### config.mk
export PLATFORM = ihp-sg13g2
export DESIGN_NAME = cordic_job_ctrl
export DESIGN_NICKNAME = d
export VERILOG_FILES = /design/src/rtl/cordic_job_ctrl_pkg.sv /design/src/rtl/cordic_fifo.sv /design/src/rtl/cordic_job_ctrl.sv
export SDC_FILE = /design/constraint.sdc
export NUM_CORES = 1
export LEC_CHECK = 0
export BUFFER_PORTS_ARGS = -buffer_cell sg13g2_buf_4
export CAP_MARGIN = 20
export CORE_ASPECT_RATIO = 1.1
export CORE_MARGIN = 25
export CORE_UTILIZATION = 57
export CTS_CLUSTER_DIAMETER = 150
export CTS_CLUSTER_SIZE = 6
export DETAILED_ROUTE_END_ITERATION = 8
export PLACE_DENSITY = 0.81
export SKIP_LAST_GASP = 1
export SYNTH_ARGS = -nofsm -noshare
export SYNTH_HDL_FRONTEND = slang
export SYNTH_HIERARCHICAL = 1
export SYNTH_SLANG_ARGS = --single-unit
### constraint.sdc
create_clock -name clk -period 1.9 [get_ports clk]
set_input_delay 0.19 -clock clk [delete_from_list [all_inputs] [get_ports clk]]
set_output_delay 0.19 -clock clk [all_outputs]
set_load 0.02 [all_outputs]
### src/rtl/cordic_job_ctrl_pkg.sv
// Shared types and constants for the CORDIC job sequencer.
// FSM encodings, float width and the NaN used for watchdog results.
package cordic_job_ctrl_pkg;

    localparam int FLOAT_W = 32;

    typedef logic [FLOAT_W-1:0] float_t;

    localparam float_t FP_QNAN = 32'h7FC0_0000;

    typedef enum logic [1:0] {
        IDLE  = 2'd0,
        ISSUE = 2'd1,
        WAIT  = 2'd2,
        HOLD  = 2'd3
    } state_t;

endpackage

### src/rtl/cordic_fifo.sv
// Synchronous FIFO with first-word-fall-through head.
// Full refuses pushes even when a pop happens in the same cycle.
module cordic_fifo #(
    parameter int WIDTH = 32,
    parameter int DEPTH = 4
) (
    input  logic                       clk,
    input  logic                       rst,
    input  logic                       push,
    input  logic                       pop,
    input  logic [WIDTH-1:0]           din,
    output logic [WIDTH-1:0]           head,
    output logic                       full,
    output logic                       empty,
    output logic [$clog2(DEPTH+1)-1:0] count
);

    localparam int AW = $clog2(DEPTH);
    localparam int CW = $clog2(DEPTH + 1);

    logic [WIDTH-1:0] mem [DEPTH];
    logic [AW-1:0]    wr_ptr;
    logic [AW-1:0]    rd_ptr;
    logic             do_push;
    logic             do_pop;

    assign full    = (count == CW'(DEPTH));
    assign empty   = (count == '0);
    assign do_push = push && !full;
    assign do_pop  = pop && !empty;
    assign head    = mem[rd_ptr];

    always_ff @(posedge clk) begin
        if (do_push) begin
            mem[wr_ptr] <= din;
        end
    end

    // Power-of-two depth lets the pointers wrap by plain overflow.
    always_ff @(posedge clk) begin
        if (!rst) begin
            wr_ptr <= '0;
            rd_ptr <= '0;
            count  <= '0;
        end else begin
            if (do_push) begin
                wr_ptr <= wr_ptr + AW'(1);
            end
            if (do_pop) begin
                rd_ptr <= rd_ptr + AW'(1);
            end
            if (do_push && !do_pop) begin
                count <= count + CW'(1);
            end else if (do_pop && !do_push) begin
                count <= count - CW'(1);
            end
        end
    end

endmodule

### src/rtl/cordic_job_ctrl.sv
// Sequences queued angle requests through a single CORDIC core,
// with a watchdog that turns a hung core into a flagged NaN result.
module cordic_job_ctrl
    import cordic_job_ctrl_pkg::*;
#(
    parameter int DEPTH   = 4,
    parameter int TIMEOUT = 255
) (
    input  logic                       clk,
    input  logic                       rst,
    input  logic                       in_valid,
    output logic                       in_ready,
    input  logic [FLOAT_W-1:0]         in_angle,
    output logic                       core_valid,
    output logic [FLOAT_W-1:0]         core_angle,
    input  logic                       core_done,
    input  logic [FLOAT_W-1:0]         core_sin,
    input  logic [FLOAT_W-1:0]         core_cos,
    output logic                       out_valid,
    input  logic                       out_ready,
    output logic [FLOAT_W-1:0]         out_sin,
    output logic [FLOAT_W-1:0]         out_cos,
    output logic                       out_err,
    output logic                       busy,
    output logic [$clog2(DEPTH+1)-1:0] count
);

    localparam int WD_W = $clog2(TIMEOUT + 1);

    state_t            state;
    logic [WD_W-1:0]   wd;
    logic [FLOAT_W-1:0] fifo_head;
    logic              fifo_full;
    logic              fifo_empty;
    logic              issue;

    assign in_ready = rst && !fifo_full;
    assign busy     = (state != IDLE) || !fifo_empty;

    // A pop only ever coincides with a move into ISSUE.
    assign issue = !fifo_empty &&
                   ((state == IDLE) || (state == HOLD && out_ready));

    cordic_fifo #(
        .WIDTH(FLOAT_W),
        .DEPTH(DEPTH)
    ) u_fifo (
        .clk  (clk),
        .rst  (rst),
        .push (in_valid && in_ready),
        .pop  (issue),
        .din  (in_angle),
        .head (fifo_head),
        .full (fifo_full),
        .empty(fifo_empty),
        .count(count)
    );

    always_ff @(posedge clk) begin
        if (!rst) begin
            state      <= IDLE;
            wd         <= '0;
            core_valid <= 1'b0;
            core_angle <= '0;
            out_valid  <= 1'b0;
            out_sin    <= '0;
            out_cos    <= '0;
            out_err    <= 1'b0;
        end else begin
            core_valid <= 1'b0;
            unique case (state)
                IDLE: begin
                    if (issue) begin
                        core_angle <= fifo_head;
                        core_valid <= 1'b1;
                        state      <= ISSUE;
                    end
                end
                ISSUE: begin
                    wd    <= '0;
                    state <= WAIT;
                end
                WAIT: begin
                    wd <= wd + WD_W'(1);
                    if (core_done) begin
                        out_sin   <= core_sin;
                        out_cos   <= core_cos;
                        out_err   <= 1'b0;
                        out_valid <= 1'b1;
                        state     <= HOLD;
                    end else if (wd == WD_W'(TIMEOUT - 1)) begin
                        out_sin   <= FP_QNAN;
                        out_cos   <= FP_QNAN;
                        out_err   <= 1'b1;
                        out_valid <= 1'b1;
                        state     <= HOLD;
                    end
                end
                HOLD: begin
                    if (out_ready) begin
                        out_valid <= 1'b0;
                        if (issue) begin
                            core_angle <= fifo_head;
                            core_valid <= 1'b1;
                            state      <= ISSUE;
                        end else begin
                            state <= IDLE;
                        end
                    end
                end
            endcase
        end
    end

endmodule

### ihp-sg13g2_excerpts/config.mk
# Excerpt of ihp-sg13g2/config.mk
# The design's config.mk overrides what is set with ?=.
export DONT_USE_CELLS += \
sg13g2_lgcp_1 \
sg13g2_sighold \
sg13g2_slgcp_1 \
sg13g2_dfrbp_2
export MIN_ROUTING_LAYER    ?= Metal2
export MAX_ROUTING_LAYER    ?= Metal5
### ihp-sg13g2_excerpts/tech.lef
# Excerpt of ihp-sg13g2/lef/sg13g2_tech.lef
LAYER Metal1
  TYPE ROUTING ;
  DIRECTION HORIZONTAL ;
  PITCH 0.42 ;
  WIDTH 0.16 ;
END Metal1
LAYER Metal2
  TYPE ROUTING ;
  DIRECTION VERTICAL ;
  PITCH 0.48 ;
  WIDTH 0.20 ;
END Metal2
LAYER Metal3
  TYPE ROUTING ;
  DIRECTION HORIZONTAL ;
  PITCH 0.42 ;
  WIDTH 0.20 ;
END Metal3
LAYER Metal4
  TYPE ROUTING ;
  DIRECTION VERTICAL ;
  PITCH 0.48 ;
  WIDTH 0.20 ;
END Metal4
LAYER Metal5
  TYPE ROUTING ;
  DIRECTION HORIZONTAL ;
  PITCH 0.42 ;
  WIDTH 0.20 ;
END Metal5
# Excerpt of ihp-sg13g2/lef/sg13g2_stdcell.lef
SITE CoreSite
  CLASS CORE ;
  SIZE 0.48 BY 3.78 ;
END CoreSite
### ihp-sg13g2_excerpts/setRC.tcl
# Excerpt of ihp-sg13g2/setRC.tcl
# Resistance in kohm and capacitance in pF, per um of wire. Final timing uses extracted values instead.
set_layer_rc -layer Metal2 -resistance 2.53519E-03 -capacitance 1.69121E-04
set_layer_rc -layer Metal3 -resistance 1.54329E-03 -capacitance 1.82832E-04
set_layer_rc -layer Metal4 -resistance 6.31424E-04 -capacitance 1.66454E-04
set_layer_rc -layer Metal5 -resistance 6.84051E-04 -capacitance 8.57431E-05
set_wire_rc -signal -resistance 2.07259E-03 -capacitance 1.73072E-04
set_wire_rc -clock -resistance 2.48603E-03 -capacitance 1.44812E-04
### ihp-sg13g2_excerpts/cells.lib
/* Excerpt of the cell library that the flow read, with its values unchanged. It holds, for a
   selection of cell families, the type with the most total area after synthesis of the first run.
   Some cells of the worst setup path after synthesis of the first run are included. Delay tables
   are given for some arcs of that path. Where several tables fit an arc's edges, the slowest sets
   its delay; tables that set no delay on this path are left out. Other cells, attributes and tables
   are omitted. */
/* ihp-sg13g2/lib/sg13g2_stdcell_typ_1p20V_25C.lib */
library (sg13g2_stdcell_typ_1p20V_25C) {
  delay_model : table_lookup;
  capacitive_load_unit (1,pf);
  leakage_power_unit : "1pW";
  time_unit : "1ns";
  voltage_unit : "1V";
  nom_temperature : 25;
  nom_voltage : 1.2;
  operating_conditions (sg13g2_stdcell_typ_1p20V_25C) {
    process : 1;
    temperature : 25;
    voltage : 1.2;
  }
  lu_table_template (TIMING_DELAY_7x7ds1) {
    variable_1 : input_net_transition;
    variable_2 : total_output_net_capacitance;
  }
  cell (sg13g2_a21oi_1) {
    area : 9.072;
    cell_leakage_power : 114.477;
    pin (Y) {
      direction : "output";
      function : "!((A1*A2)+B1)";
    }
    pin (A1) {
      direction : "input";
      capacitance : 0.00301392;
      rise_capacitance : 0.00298592;
      fall_capacitance : 0.00304192;
    }
    pin (A2) {
      direction : "input";
      capacitance : 0.00304949;
      rise_capacitance : 0.00309582;
      fall_capacitance : 0.00300316;
    }
    pin (B1) {
      direction : "input";
      capacitance : 0.00287829;
      rise_capacitance : 0.0029488;
      fall_capacitance : 0.00280779;
    }
  }
  cell (sg13g2_buf_2) {
    area : 9.072;
    pin (X) {
      direction : "output";
      function : "A";
      timing () {
        related_pin : "A";
        timing_sense : positive_unate;
        timing_type : combinational;
        cell_fall (TIMING_DELAY_7x7ds1) {
          index_1 ("0.0186, 0.0966, 0.174, 0.3294, 0.6408, 1.263, 2.5074");
          index_2 ("0.001, 0.0468, 0.078, 0.1296, 0.216, 0.36, 0.6");
          values ( \
            "0.0610477, 0.122568, 0.157706, 0.215185, 0.311077, 0.470558, 0.736255", \
            "0.0973287, 0.160149, 0.195372, 0.252816, 0.348678, 0.508213, 0.773823", \
            "0.121182, 0.185907, 0.221283, 0.278717, 0.374545, 0.533945, 0.799671", \
            "0.154834, 0.224317, 0.259635, 0.317004, 0.4127, 0.572011, 0.837483", \
            "0.200369, 0.278554, 0.314848, 0.371552, 0.466412, 0.625818, 0.890958", \
            "0.25536, 0.348347, 0.386094, 0.442896, 0.537948, 0.696205, 0.961124", \
            "0.323575, 0.436744, 0.478766, 0.539276, 0.635419, 0.794093, 1.05872" \
          );
        }
      }
    }
    pin (A) {
      direction : "input";
      capacitance : 0.00261926;
      rise_capacitance : 0.002663;
      fall_capacitance : 0.00257552;
    }
  }
  cell (sg13g2_dfrbpq_1) {
    area : 48.9888;
    cell_leakage_power : 510.516;
    pin (Q) {
      direction : "output";
      function : "IQ";
    }
    pin (CLK) {
      direction : "input";
      capacitance : 0.00276968;
      rise_capacitance : 0.00296935;
      fall_capacitance : 0.00253673;
    }
    pin (D) {
      direction : "input";
      capacitance : 0.00141962;
      rise_capacitance : 0.00140953;
      fall_capacitance : 0.00142972;
    }
    pin (RESET_B) {
      direction : "input";
      capacitance : 0.00508666;
      rise_capacitance : 0.00509659;
      fall_capacitance : 0.00507838;
    }
    ff (IQ,IQN) {
      clear : "RESET_B'";
      clocked_on : "CLK";
      next_state : "D";
    }
  }
  cell (sg13g2_mux2_1) {
    area : 18.144;
    cell_leakage_power : 246.339;
    pin (X) {
      direction : "output";
      function : "(!S*A0)+(S*A1)";
      timing () {
        related_pin : "S";
        timing_sense : negative_unate;
        timing_type : combinational;
        when : "(A0 * !A1)";
        cell_fall (TIMING_DELAY_7x7ds1) {
          index_1 ("0.0186, 0.0966, 0.174, 0.3294, 0.6408, 1.263, 2.5074");
          index_2 ("0.001, 0.0234, 0.039, 0.0648, 0.108, 0.18, 0.3");
          values ( \
            "0.138607, 0.204684, 0.240811, 0.299048, 0.395457, 0.555442, 0.821987", \
            "0.171992, 0.237997, 0.274246, 0.332492, 0.428918, 0.58914, 0.855724", \
            "0.193266, 0.259153, 0.295551, 0.353757, 0.450214, 0.610351, 0.876965", \
            "0.223782, 0.289763, 0.326061, 0.384371, 0.480781, 0.640974, 0.90745", \
            "0.268417, 0.334422, 0.370815, 0.429111, 0.525507, 0.685743, 0.952196", \
            "0.330238, 0.396961, 0.433315, 0.491585, 0.588106, 0.748273, 1.01484", \
            "0.412935, 0.481315, 0.517845, 0.576458, 0.672935, 0.833431, 1.0999" \
          );
        }
      }
    }
    pin (A0) {
      direction : "input";
      capacitance : 0.00278055;
      rise_capacitance : 0.00282301;
      fall_capacitance : 0.00273808;
    }
    pin (A1) {
      direction : "input";
      capacitance : 0.00288461;
      rise_capacitance : 0.0029269;
      fall_capacitance : 0.00284232;
    }
    pin (S) {
      direction : "input";
      capacitance : 0.00505031;
      rise_capacitance : 0.00509659;
      fall_capacitance : 0.00500403;
    }
  }
  cell (sg13g2_o21ai_1) {
    area : 9.072;
    cell_leakage_power : 126.64;
    pin (Y) {
      direction : "output";
      function : "!((A1+A2)*B1)";
      timing () {
        related_pin : "B1";
        timing_sense : negative_unate;
        timing_type : combinational;
        when : "(!A1 * A2)";
        cell_fall (TIMING_DELAY_7x7ds1) {
          index_1 ("0.0186, 0.0966, 0.174, 0.3294, 0.6408, 1.263, 2.5074");
          index_2 ("0.001, 0.0234, 0.039, 0.0648, 0.108, 0.18, 0.3");
          values ( \
            "0.0305325, 0.125421, 0.189685, 0.295857, 0.473533, 0.769475, 1.2627", \
            "0.0513187, 0.164905, 0.230136, 0.336448, 0.514298, 0.81075, 1.30396", \
            "0.0623565, 0.198658, 0.268314, 0.376429, 0.554242, 0.850408, 1.34397", \
            "0.0764785, 0.250706, 0.332275, 0.450627, 0.633447, 0.929889, 1.42266", \
            "0.0946925, 0.325776, 0.429484, 0.57201, 0.778373, 1.08925, 1.58432", \
            "0.116567, 0.429012, 0.565673, 0.750947, 1.00547, 1.36629, 1.89842", \
            "0.139551, 0.558188, 0.747135, 0.995308, 1.33004, 1.78661, 2.42144" \
          );
        }
      }
    }
    pin (A1) {
      direction : "input";
      capacitance : 0.00337155;
      rise_capacitance : 0.00346418;
      fall_capacitance : 0.00327892;
    }
    pin (A2) {
      direction : "input";
      capacitance : 0.0033406;
      rise_capacitance : 0.00352754;
      fall_capacitance : 0.00315366;
    }
    pin (B1) {
      direction : "input";
      capacitance : 0.00320963;
      rise_capacitance : 0.00329962;
      fall_capacitance : 0.00311964;
    }
  }
}
== Use of the excerpt's cells after synthesis of the first run ==
{| class="wikitable"
|+ Instances and area
! library cell !! number !! area (µm²)
|-
| dfrbpq_1 || 246 || 12051.2
|-
| mux2_1 || 126 || 2286.1
|-
| a21oi_1 || 106 || 961.6
|-
| o21ai_1 || 75 || 680.4
|-
| buf_2 || 19 || 172.4
|-
| types not in the excerpt (32) || 426 || 5385.1
|-
| total || 998 || 21536.9
|}

== Worst setup path after synthesis of the first run, arc by arc ==
Ideal clock, no wire load.

* Path type: in2reg
* Input arrival: 0.1900 ns

{| class="wikitable"
|+ Arc by arc
! library cell !! arc !! edges !! input slew (ns) !! fanout !! output load (pF) !! cell delay (ns)
|-
| buf_2 || A to X || rise to rise || 0.0000 || 9 || 0.0290 || 0.0899
|-
| inv_2 || A to Y || rise to fall || 0.0691 || 6 || 0.0141 || 0.0491
|-
| buf_2 || A to X || fall to fall || 0.0359 || 10 || 0.0284 || 0.1061
|-
| nor2_1 || A to Y || fall to rise || 0.0557 || 2 || 0.0226 || 0.1828
|-
| and2_1 || B to X || rise to rise || 0.2014 || 1 || 0.0039 || 0.1373
|-
| buf_4 || A to X || rise to rise || 0.0343 || 8 || 0.0233 || 0.0975
|-
| o21ai_1 || B1 to Y || rise to fall || 0.0408 || 1 || 0.0036 || 0.0478
|-
| buf_4 || A to X || fall to fall || 0.0420 || 7 || 0.0264 || 0.0914
|-
| nor3_2 || C to Y || fall to rise || 0.0355 || 5 || 0.0363 || 0.2121
|-
| buf_8 || A to X || rise to rise || 0.2587 || 10 || 0.0510 || 0.1587
|-
| mux2_1 || S to X || rise to fall || 0.0483 || 1 || 0.0014 || 0.1526
|}

* Data arrival time: 1.5153 ns
* Data required time: 1.7784 ns
* Slack: 0.2630 ns

==> results.json, run 1 <==
{
  "htreeDepth": 3,
  "die-area_um2": 59700,
  "fin_cells": 1541,
  "dpl_cell_area_um2": 26000,
  "skew_ns": 0.00774,
  "grt_overflow_total": 0,
  "p_leak_nw": 778,
  "diodes": 0,
  "clk_pin_slew_ns": 0.02,
  "busiest_layer": "Metal2",
  "slew_viol_final": 0,
  "grtUsagemetal2_pct": 22.1,
  "grt_setup_unrepaired": "false",
  "cts_buffers": 50,
  "cp.buffers_inverters": 4,
  "gp_congestion": 0.591,
  "grt_pass1_vias": 9130,
  "dp_slack_ns": -0.00784,
  "yosysUniqueCellTypes": 37,
  "final_layout_size_suffix_gt1_share_pct": 18.9,
  "avgSynthCellArea_um2": 21.6,
  "power_mw": 15.1,
  "dp.cells": 1479,
  "netlist_instances": 998,
  "vias": 8562,
  "start_util_pct": 58.2,
  "io_buffers": 204,
  "grt_first_pass_wirelength_um": 64200,
  "fin_setup_tns_ns": 0,
  "cp_slowest_stage_delay_ns": 0.24,
  "path_cells": "nand2b_2, nor2_1, nor2_1, and2_1, o21ai_1, buf_4, buf_1, nor3_2, buf_2, buf_1, mux2_2",
  "ys_seq_area_share_pct": 56.0,
  "finalHoldViolCount": 0,
  "first_iter_violations": 419,
  "worst_slew_pin_slew_ns": 0.406,
  "final_nets": 1637,
  "use_metal4_pct": 0.00721,
  "wl_per_cell_um": 27.3,
  "post-dp-hpwl_um": 32400,
  "status": "completed",
  "min_period_ns": 1.74,
  "cp_top_family": "simple AND/OR/NAND/NOR gates",
  "worstPathRequired_ns": 2.09,
  "totalWireLength_um": 42100,
  "clock_path_buffers": 3,
  "hp-class": "primary input to register",
  "p_per_area_nw_per_um2": 533,
  "holdBufCountCts": 0,
  "clkSinkCount": 246,
  "die_w_um": 235,
  "fin_crit_sh_pct": 91.4,
  "finish.utilization_pct": 76.8,
  "ios": 205,
  "antenna_left": 0,
  "drv_cap": 0,
  "timing.hold.ws_ns": 0.0847,
  "arrival_ns": 1.92,
  "path_max_fanout": 8,
  "grt_use_metal3_pct": 15.2,
  "ys_warn_count": 4,
  "peakVddDrop_uv": 7300,
  "finalSetupViolations": 0,
  "track_usage_pct": 9.17,
  "syn_area_um2": 21500,
  "dieHeight_um": 254,
  "syn_to_final_growth_pct": 32.0,
  "drv_fanout": 0,
  "ys_ff_latch": 246,
  "final.setup.worst_slack_ns": 0.164,
  "drc": 0,
  "worstSetupPathType": "register to register",
  "synth_flop_cell": "dfrbpq_1",
  "placementRows": 53,
  "grt_max_degree": 9,
  "critPathCaptureType": "register",
  "relSlewSlack_pct": 83.8,
  "clock-root-buffer": "buf_8",
  "fin_area_um2": 28400,
  "core_region_area_um2": 37000,
  "critPathLaunchType": "register",
  "fmax_ghz": 0.576,
  "viasPerCell": 5.56,
  "antenna_found_initial": 0,
  "slowest_stage": "dfrbpq_1",
  "tap_cells": 0,
  "clock_latency_ns": 0.31,
  "cts_tree": "built",
  "drtPass1Iterations": 4
}
## power by group
group          internal [mW]  switching [mW]
sequential              7.92           0.261
clock                   3.99            1.70
combinational          0.727           0.536
total                   12.6            2.50
## registers in the layout, summed over array words and instances, names as in the netlist, 2 cells and up, named ones only
signal,cells
u_fifo/rd_ptr,2
u_fifo/mem,128
core_angle,32
u_fifo/count,3
out_cos,32
u_fifo/wr_ptr,2
state,2
wd,8
out_sin,32
## metal layers
metal   up-vias  wire length [µm]
Metal5        -                 0
Metal4        0               609
Metal3      105             19500
Metal2     3869             22000
Metal1     4588                 -
## cells by family after synthesis
logic type | after synthesis | synth area share (%)
other cells | 2 | 0.0674
buf+inv | 161 | 7.40
simple gates | 240 | 11.9
mux | 162 | 16.6
compound gates | 184 | 7.82
flops | 246 | 56.0
xor+xnor | 3 | 0.202
## layout by cell type (no fill, tap or decap), types with 47 or more instances in the layout
master    count
nand2_1      47
dfrbpq_1    246
a21oi_1     106
and3_1       48
buf_4       206
tiehi       246
inv_1        74
mux2_1      126
buf_1       106
buf_16       48
o21ai_1      75
## path summary, 6_finish.rpt
check | from | end | slack [ns] | cells after the start
worst max-delay path | u_fifo/count[0] | u_fifo/mem[0][7] | 0.16 | 11
worst min-delay path | in_angle[26] | u_fifo/mem[1][26] | 0.08 | 2
worst min register to register | out_cos[22] | out_cos[22] | 0.28 | 2
worst max register to register | u_fifo/count[0] | u_fifo/mem[0][7] | 0.16 | 11
## area by class of cell
| class | count | area, µm² |
|---|---|---|
| timing repair buffer | 327 | 3900 |
| multi-input combinational | 589 | 7880 |
| fill | 1416 | 8600 |
| inverter | 76 | 417 |
| clock buffer | 57 | 2390 |
| tie | 246 | 1790 |
| sequential | 246 | 12100 |
## cells in the mapped netlist (16+ instances only)
library cell / n / area (µm²)
dfrbpq_1: 246 / 12100
inv_1: 74 / 403
mux2_1: 126 / 2290
mux4_1: 32 / 1220
o21ai_1: 75 / 680
nand2b_1: 40 / 363
buf_8: 24 / 566
a21oi_1: 106 / 962
nor2_1: 16 / 116
and3_1: 48 / 610
nand2_1: 47 / 341
buf_1: 28 / 203
buf_2: 19 / 172
or4_1: 46 / 668
## timing repair
| item | CTS | global route |
|---|---|---|
| gates resized for setup | 1 | 0 |
| setup buffers | 0 | 5 |
| pin swaps | 0 | 1 |
| endpoints found under the setup margin | 17 | 91 |
No activity file was read; power rests on OpenSTA's default activity.
==> run 2: changes to the inputs <==
--- a/config.mk
+++ b/config.mk
@@ -9,11 +9,11 @@
 export CAP_MARGIN = 20
 export CORE_ASPECT_RATIO = 1.1
 export CORE_MARGIN = 25
-export CORE_UTILIZATION = 57
+export CORE_UTILIZATION = 35
 export CTS_CLUSTER_DIAMETER = 150
 export CTS_CLUSTER_SIZE = 6
 export DETAILED_ROUTE_END_ITERATION = 8
-export PLACE_DENSITY = 0.81
+export PLACE_DENSITY = 0.53
 export SKIP_LAST_GASP = 1
 export SYNTH_ARGS = -nofsm -noshare
 export SYNTH_HDL_FRONTEND = slang
==> run 2 against run 1 <==
- maximum frequency rose by 2.7%
- sequential share of layout area is essentially flat
- wire length up 2.7%
- critical endpoint is now u_fifo/mem[0][4]
- largest power group unchanged
==> results.json, run 2 (synthesized netlist as in run 1, its figures left out) <==
{
  "htreeDepth": 3,
  "peakVddDrop_uv": 7570,
  "wl_metal3_um": 21900,
  "worst_slew_pin_slew_ns": 0.361,
  "grt_first_pass_wirelength_um": 65500,
  "p_per_area_nw_per_um2": 533,
  "final_cell_mix": "dfrbpq_1, tiehi, buf_4",
  "regArea_um2": 12100,
  "critPathCaptureType": "register",
  "totalWireLength_um": 43200,
  "timing.hold.ws_ns": 0.0749,
  "track_usage_pct": 6.33,
  "slew_viol_final": 0,
  "clock_latency_ns": 0.32,
  "dieHeight_um": 310,
  "post-dp-hpwl_um": 33900,
  "start_util_pct": 35.6,
  "clock-root-buffer": "buf_8",
  "placementRows": 68,
  "ios": 205,
  "status": "completed",
  "finish.utilization_pct": 46.9,
  "regMostFlops": "u_fifo/mem",
  "diodes": 0,
  "worstSetupPathType": "register to register",
  "multiInputGateArea_um2": 7880,
  "core_region_area_um2": 60600,
  "wl_per_cell_um": 28.1,
  "p_leak_nw": 2210,
  "antenna_found_initial": 0,
  "arrival_ns": 1.89,
  "finalHoldViolCount": 0,
  "first_iter_violations": 274,
  "drv_cap": 0,
  "grt_overflow_total": 0,
  "final_nets": 1633,
  "fmax_ghz": 0.592,
  "holdBufCountCts": 0,
  "final.setup.worst_slack_ns": 0.210,
  "grt_pass1_vias": 9103,
  "relSlewSlack_pct": 85.6,
  "wl_metal2_um": 21200,
  "fillers": 3464,
  "fin_setup_tns_ns": 0,
  "route.metal4.wl_um": 141,
  "drv_fanout": 0,
  "largest_register_ffs": 128,
  "hp-class": "primary input to register",
  "clock_path_buffers": 3,
  "die_w_um": 287,
  "drc": 0,
  "dp_slack_ns": 0.00130,
  "gp_congestion": 0.562,
  "path_max_fanout": 8,
  "drtPass1Iterations": 4,
  "vias": 8235,
  "final_layout_size_suffix_gt1_share_pct": 18.8,
  "finalSetupViolations": 0,
  "io_buffers": 204,
  "viasPerCell": 5.36,
  "critPathLaunchType": "register",
  "clkSinkCount": 246,
  "tap_cells": 0,
  "clk_pin_slew_ns": 0.02,
  "grt_setup_unrepaired": "false",
  "syn_to_final_growth_pct": 32.0,
  "cts_tree": "built",
  "antenna_left": 0,
  "fin_crit_sh_pct": 89.0,
  "skew_ns": 0.00484,
  "grt_max_degree": 9,
  "die-area_um2": 88900,
  "min_period_ns": 1.69,
  "worstPathRequired_ns": 2.09,
  "r2r_cells": 10,
  "hold_path_depth": 3,
  "cts_buffers": 50
}
==> run 2: cell types whose count changed in the layout (fill, tap and decap cells not counted), sizes merged <==
cell	delta
buf	-4
==> run 2: path summary, 6_finish.rpt <==
check,slack (ns),start,endpoint
hold reg to reg,0.29,out_cos[27],out_cos[27]
setup reg to reg,0.21,u_fifo/count[0],u_fifo/mem[0][4]
setup / recovery,0.21,u_fifo/count[0],u_fifo/mem[0][4]
hold / removal,0.07,rst,u_fifo/count[2]
==> run 2: where the power goes <==
group	total, mW	switching, mW	internal, mW
logic	1.25	0.520	0.727
registers	8.17	0.247	7.92
clock network	5.74	1.75	3.99
==> run 2: cell type report <==
class,count,area share [%]
clock buffer,57,8.41
inverter,76,1.47
tie,246,6.28
timing repair buffer,323,13.7
multi-input combinational,589,27.7
sequential,246,42.4
==> run 2: routing by layer <==
layer | share of wire [%] | vias up | GRT usage, %
Metal1 | - | 4578 | -
Metal2 | 49 | 3622 | 14.0
Metal3 | 51 | 35 | 11.5
Metal4 | 0.33 | 0 | 0
Metal5 | 0 | - | 0
==> run 2: per-stage QoR <==
step	instance area (µm²)	instances	total power, mW
after detailed placement	26000	1477	9.48
final	28400	1537	15.2
after global placement	26000	1477	9.47
after CTS	28400	1535	15.3
after global routing	28400	1537	15.7
after floorplan	23300	1242	8.98
==> run 2: worst max-delay path: stages, from the launching register on <==
cell      delay (ns)
dfrbpq_1        0.24
nand2b_2        0.13
nor2_1          0.04
nor2_1          0.09
and2_1          0.20
o21ai_1         0.08
buf_4           0.10
nor3_2          0.08
buf_2           0.18
buf_1           0.23
mux2_1          0.21
==> run 2: what timing repair did <==
item                       CTS  global route
setup endpoints to repair    8            62
setup buffers                1             2
resized for setup            0             0
pin swaps                    1             0
==> run 3: changes to the inputs <==
--- a/config.mk
+++ b/config.mk
@@ -8,12 +8,13 @@
 export BUFFER_PORTS_ARGS = -buffer_cell sg13g2_buf_4
 export CAP_MARGIN = 20
 export CORE_ASPECT_RATIO = 1.1
-export CORE_MARGIN = 25
 export CORE_UTILIZATION = 35
 export CTS_CLUSTER_DIAMETER = 150
 export CTS_CLUSTER_SIZE = 6
 export DETAILED_ROUTE_END_ITERATION = 8
 export PLACE_DENSITY = 0.53
+export RECOVER_POWER = 25
+export SETUP_SLACK_MARGIN = 0.05
 export SKIP_LAST_GASP = 1
 export SYNTH_ARGS = -nofsm -noshare
 export SYNTH_HDL_FRONTEND = slang
==> run 3 against run 2 <==
- non-clock buffer count grew 8
- power decreased by 0.49%
- critical path depth rose by 1
- maximum frequency hardly changed
- die area is 9.8% lower
- first-iteration DRC count rose by 2.6%
- worst hold slack worse by 0.011 ns
- critical path type unchanged
==> results.json, run 3 (synthesized netlist as in run 1, its figures left out) <==
{
  "status": "completed",
  "grt_overflow_total": 0,
  "slew_viol_final": 0,
  "clock_path_buffers": 3,
  "dpl_cell_area_um2": 26000,
  "peakVddDrop_uv": 22400,
  "path_max_fanout": 8,
  "clock_latency_ns": 0.32,
  "vias": 8330,
  "fmax_ghz": 0.591,
  "worst_slew_pin_slew_ns": 0.443,
  "r2r_slack_ns": 0.21,
  "first_iter_violations": 281,
  "finish.utilization_pct": 45.9,
  "worstPathRequired_ns": 2.10,
  "final_nets": 1641,
  "post-dp-hpwl_um": 32600,
  "drc": 0,
  "fillers": 3527,
  "syn_to_final_growth_pct": 29.4,
  "die-area_um2": 80100,
  "ios": 205,
  "busiest_layer": "Metal2",
  "die_w_um": 272,
  "grt_pass1_vias": 9079,
  "largest_register_ffs": 128,
  "final_layout_size_suffix_gt1_share_pct": 13.2,
  "clkSinkCount": 246,
  "skew_ns": 0.0125,
  "hp-class": "primary input to register",
  "antenna_left": 0,
  "worstSetupPathType": "register to register",
  "final_cell_mix": "dfrbpq_1, tiehi, buf_1",
  "regMostFlops": "u_fifo/mem",
  "finalHoldViolCount": 0,
  "grt_first_pass_wirelength_um": 64000,
  "relSlewSlack_pct": 82.3,
  "cts_buffers": 50,
  "critPathCaptureType": "register",
  "drtPass1Iterations": 4,
  "cts_tree": "built",
  "cts_resized": 0,
  "drv_cap": 0,
  "totalWireLength_um": 42000,
  "io_buffers": 204,
  "min_period_ns": 1.69,
  "track_usage_pct": 6.84,
  "grt_max_degree": 9,
  "fin_area_um2": 27900,
  "placementRows": 68,
  "wl_per_cell_um": 27.2,
  "clock-root-buffer": "buf_8",
  "multiInputGateArea_um2": 7880,
  "tap_cells": 0,
  "fin_cells": 1545,
  "use_metal4_pct": 0,
  "fin_crit_sh_pct": 89.0,
  "p_per_area_nw_per_um2": 541,
  "arrival_ns": 1.89,
  "htreeDepth": 3,
  "antenna_found_initial": 0,
  "grt_use_metal3_pct": 12.2,
  "gp_congestion": 0.479,
  "grt_setup_unrepaired": "false",
  "grtUsagemetal2_pct": 15.4,
  "critPathLaunchType": "register",
  "drv_fanout": 0,
  "dieHeight_um": 295,
  "dp.cells": 1485,
  "regArea_um2": 12100,
  "core_region_area_um2": 60700,
  "finalSetupViolations": 0,
  "final.setup.worst_slack_ns": 0.208,
  "p_leak_nw": 2230,
  "clk_pin_slew_ns": 0.02,
  "dp_slack_ns": -0.000295,
  "diodes": 0,
  "viasPerCell": 5.39,
  "timing.hold.ws_ns": 0.0638,
  "start_util_pct": 35.5
}
[run 3: changes by cell type in the layout (fill, tap and decap cells not counted), sizes merged]
cell and change:
buf +8
[run 3: report_power, final]
part | total, mW | internal [mW] | switching [mW]
logic | 1.20 | 0.672 | 0.524
clock network | 5.72 | 3.99 | 1.73
registers | 8.16 | 7.92 | 0.240
[run 3: layout make-up]
type / count / share of cell area (%)
clock buffer: 57 / 8.58
inverter: 76 / 1.50
multi-input combinational: 589 / 28.3
sequential: 246 / 43.3
tie: 246 / 6.41
timing repair buffer: 331 / 12.0
[run 3: what timing repair did]
action                                  CTS  global route
hold buffers                              0             0
pin swaps                                 1             0
endpoints found under the setup margin   19            52
setup buffers                             1             2
[run 3: path summary, 6_finish.rpt]
kind,start,end,depth (start not counted)
worst max-delay path,u_fifo/count[2],u_fifo/mem[2][8],11
worst min-delay path,rst,u_fifo/count[2],3
worst max register to register,u_fifo/count[2],u_fifo/mem[2][8],11
worst min register to register,out_err,out_err,2
[run 3: stage by stage]
stage	power (mW)	TNS, ns
after floorplan	8.98	0
after global placement	9.46	0
after detailed placement	9.48	-0.000295
after CTS	15.3	0
after global routing	15.6	0
final	15.1	0
[run 3: routing by layer]
metal | vias up | part of all wire, % | wire length (µm)
Metal5 | - | 0 | 0
Metal4 | 0 | 0.22 | 91
Metal3 | 19 | 50 | 20800
Metal2 | 3713 | 50 | 21100
Metal1 | 4598 | - | -
[run 3: critical path: stages, from the launching register on]
cell	delay (ns)
dfrbpq_1	0.24
nand2b_2	0.06
nor2_1	0.04
nor2_1	0.09
and2_1	0.19
o21ai_1	0.11
buf_8	0.11
buf_1	0.07
nor3_2	0.08
buf_2	0.18
buf_1	0.20
mux2_1	0.19
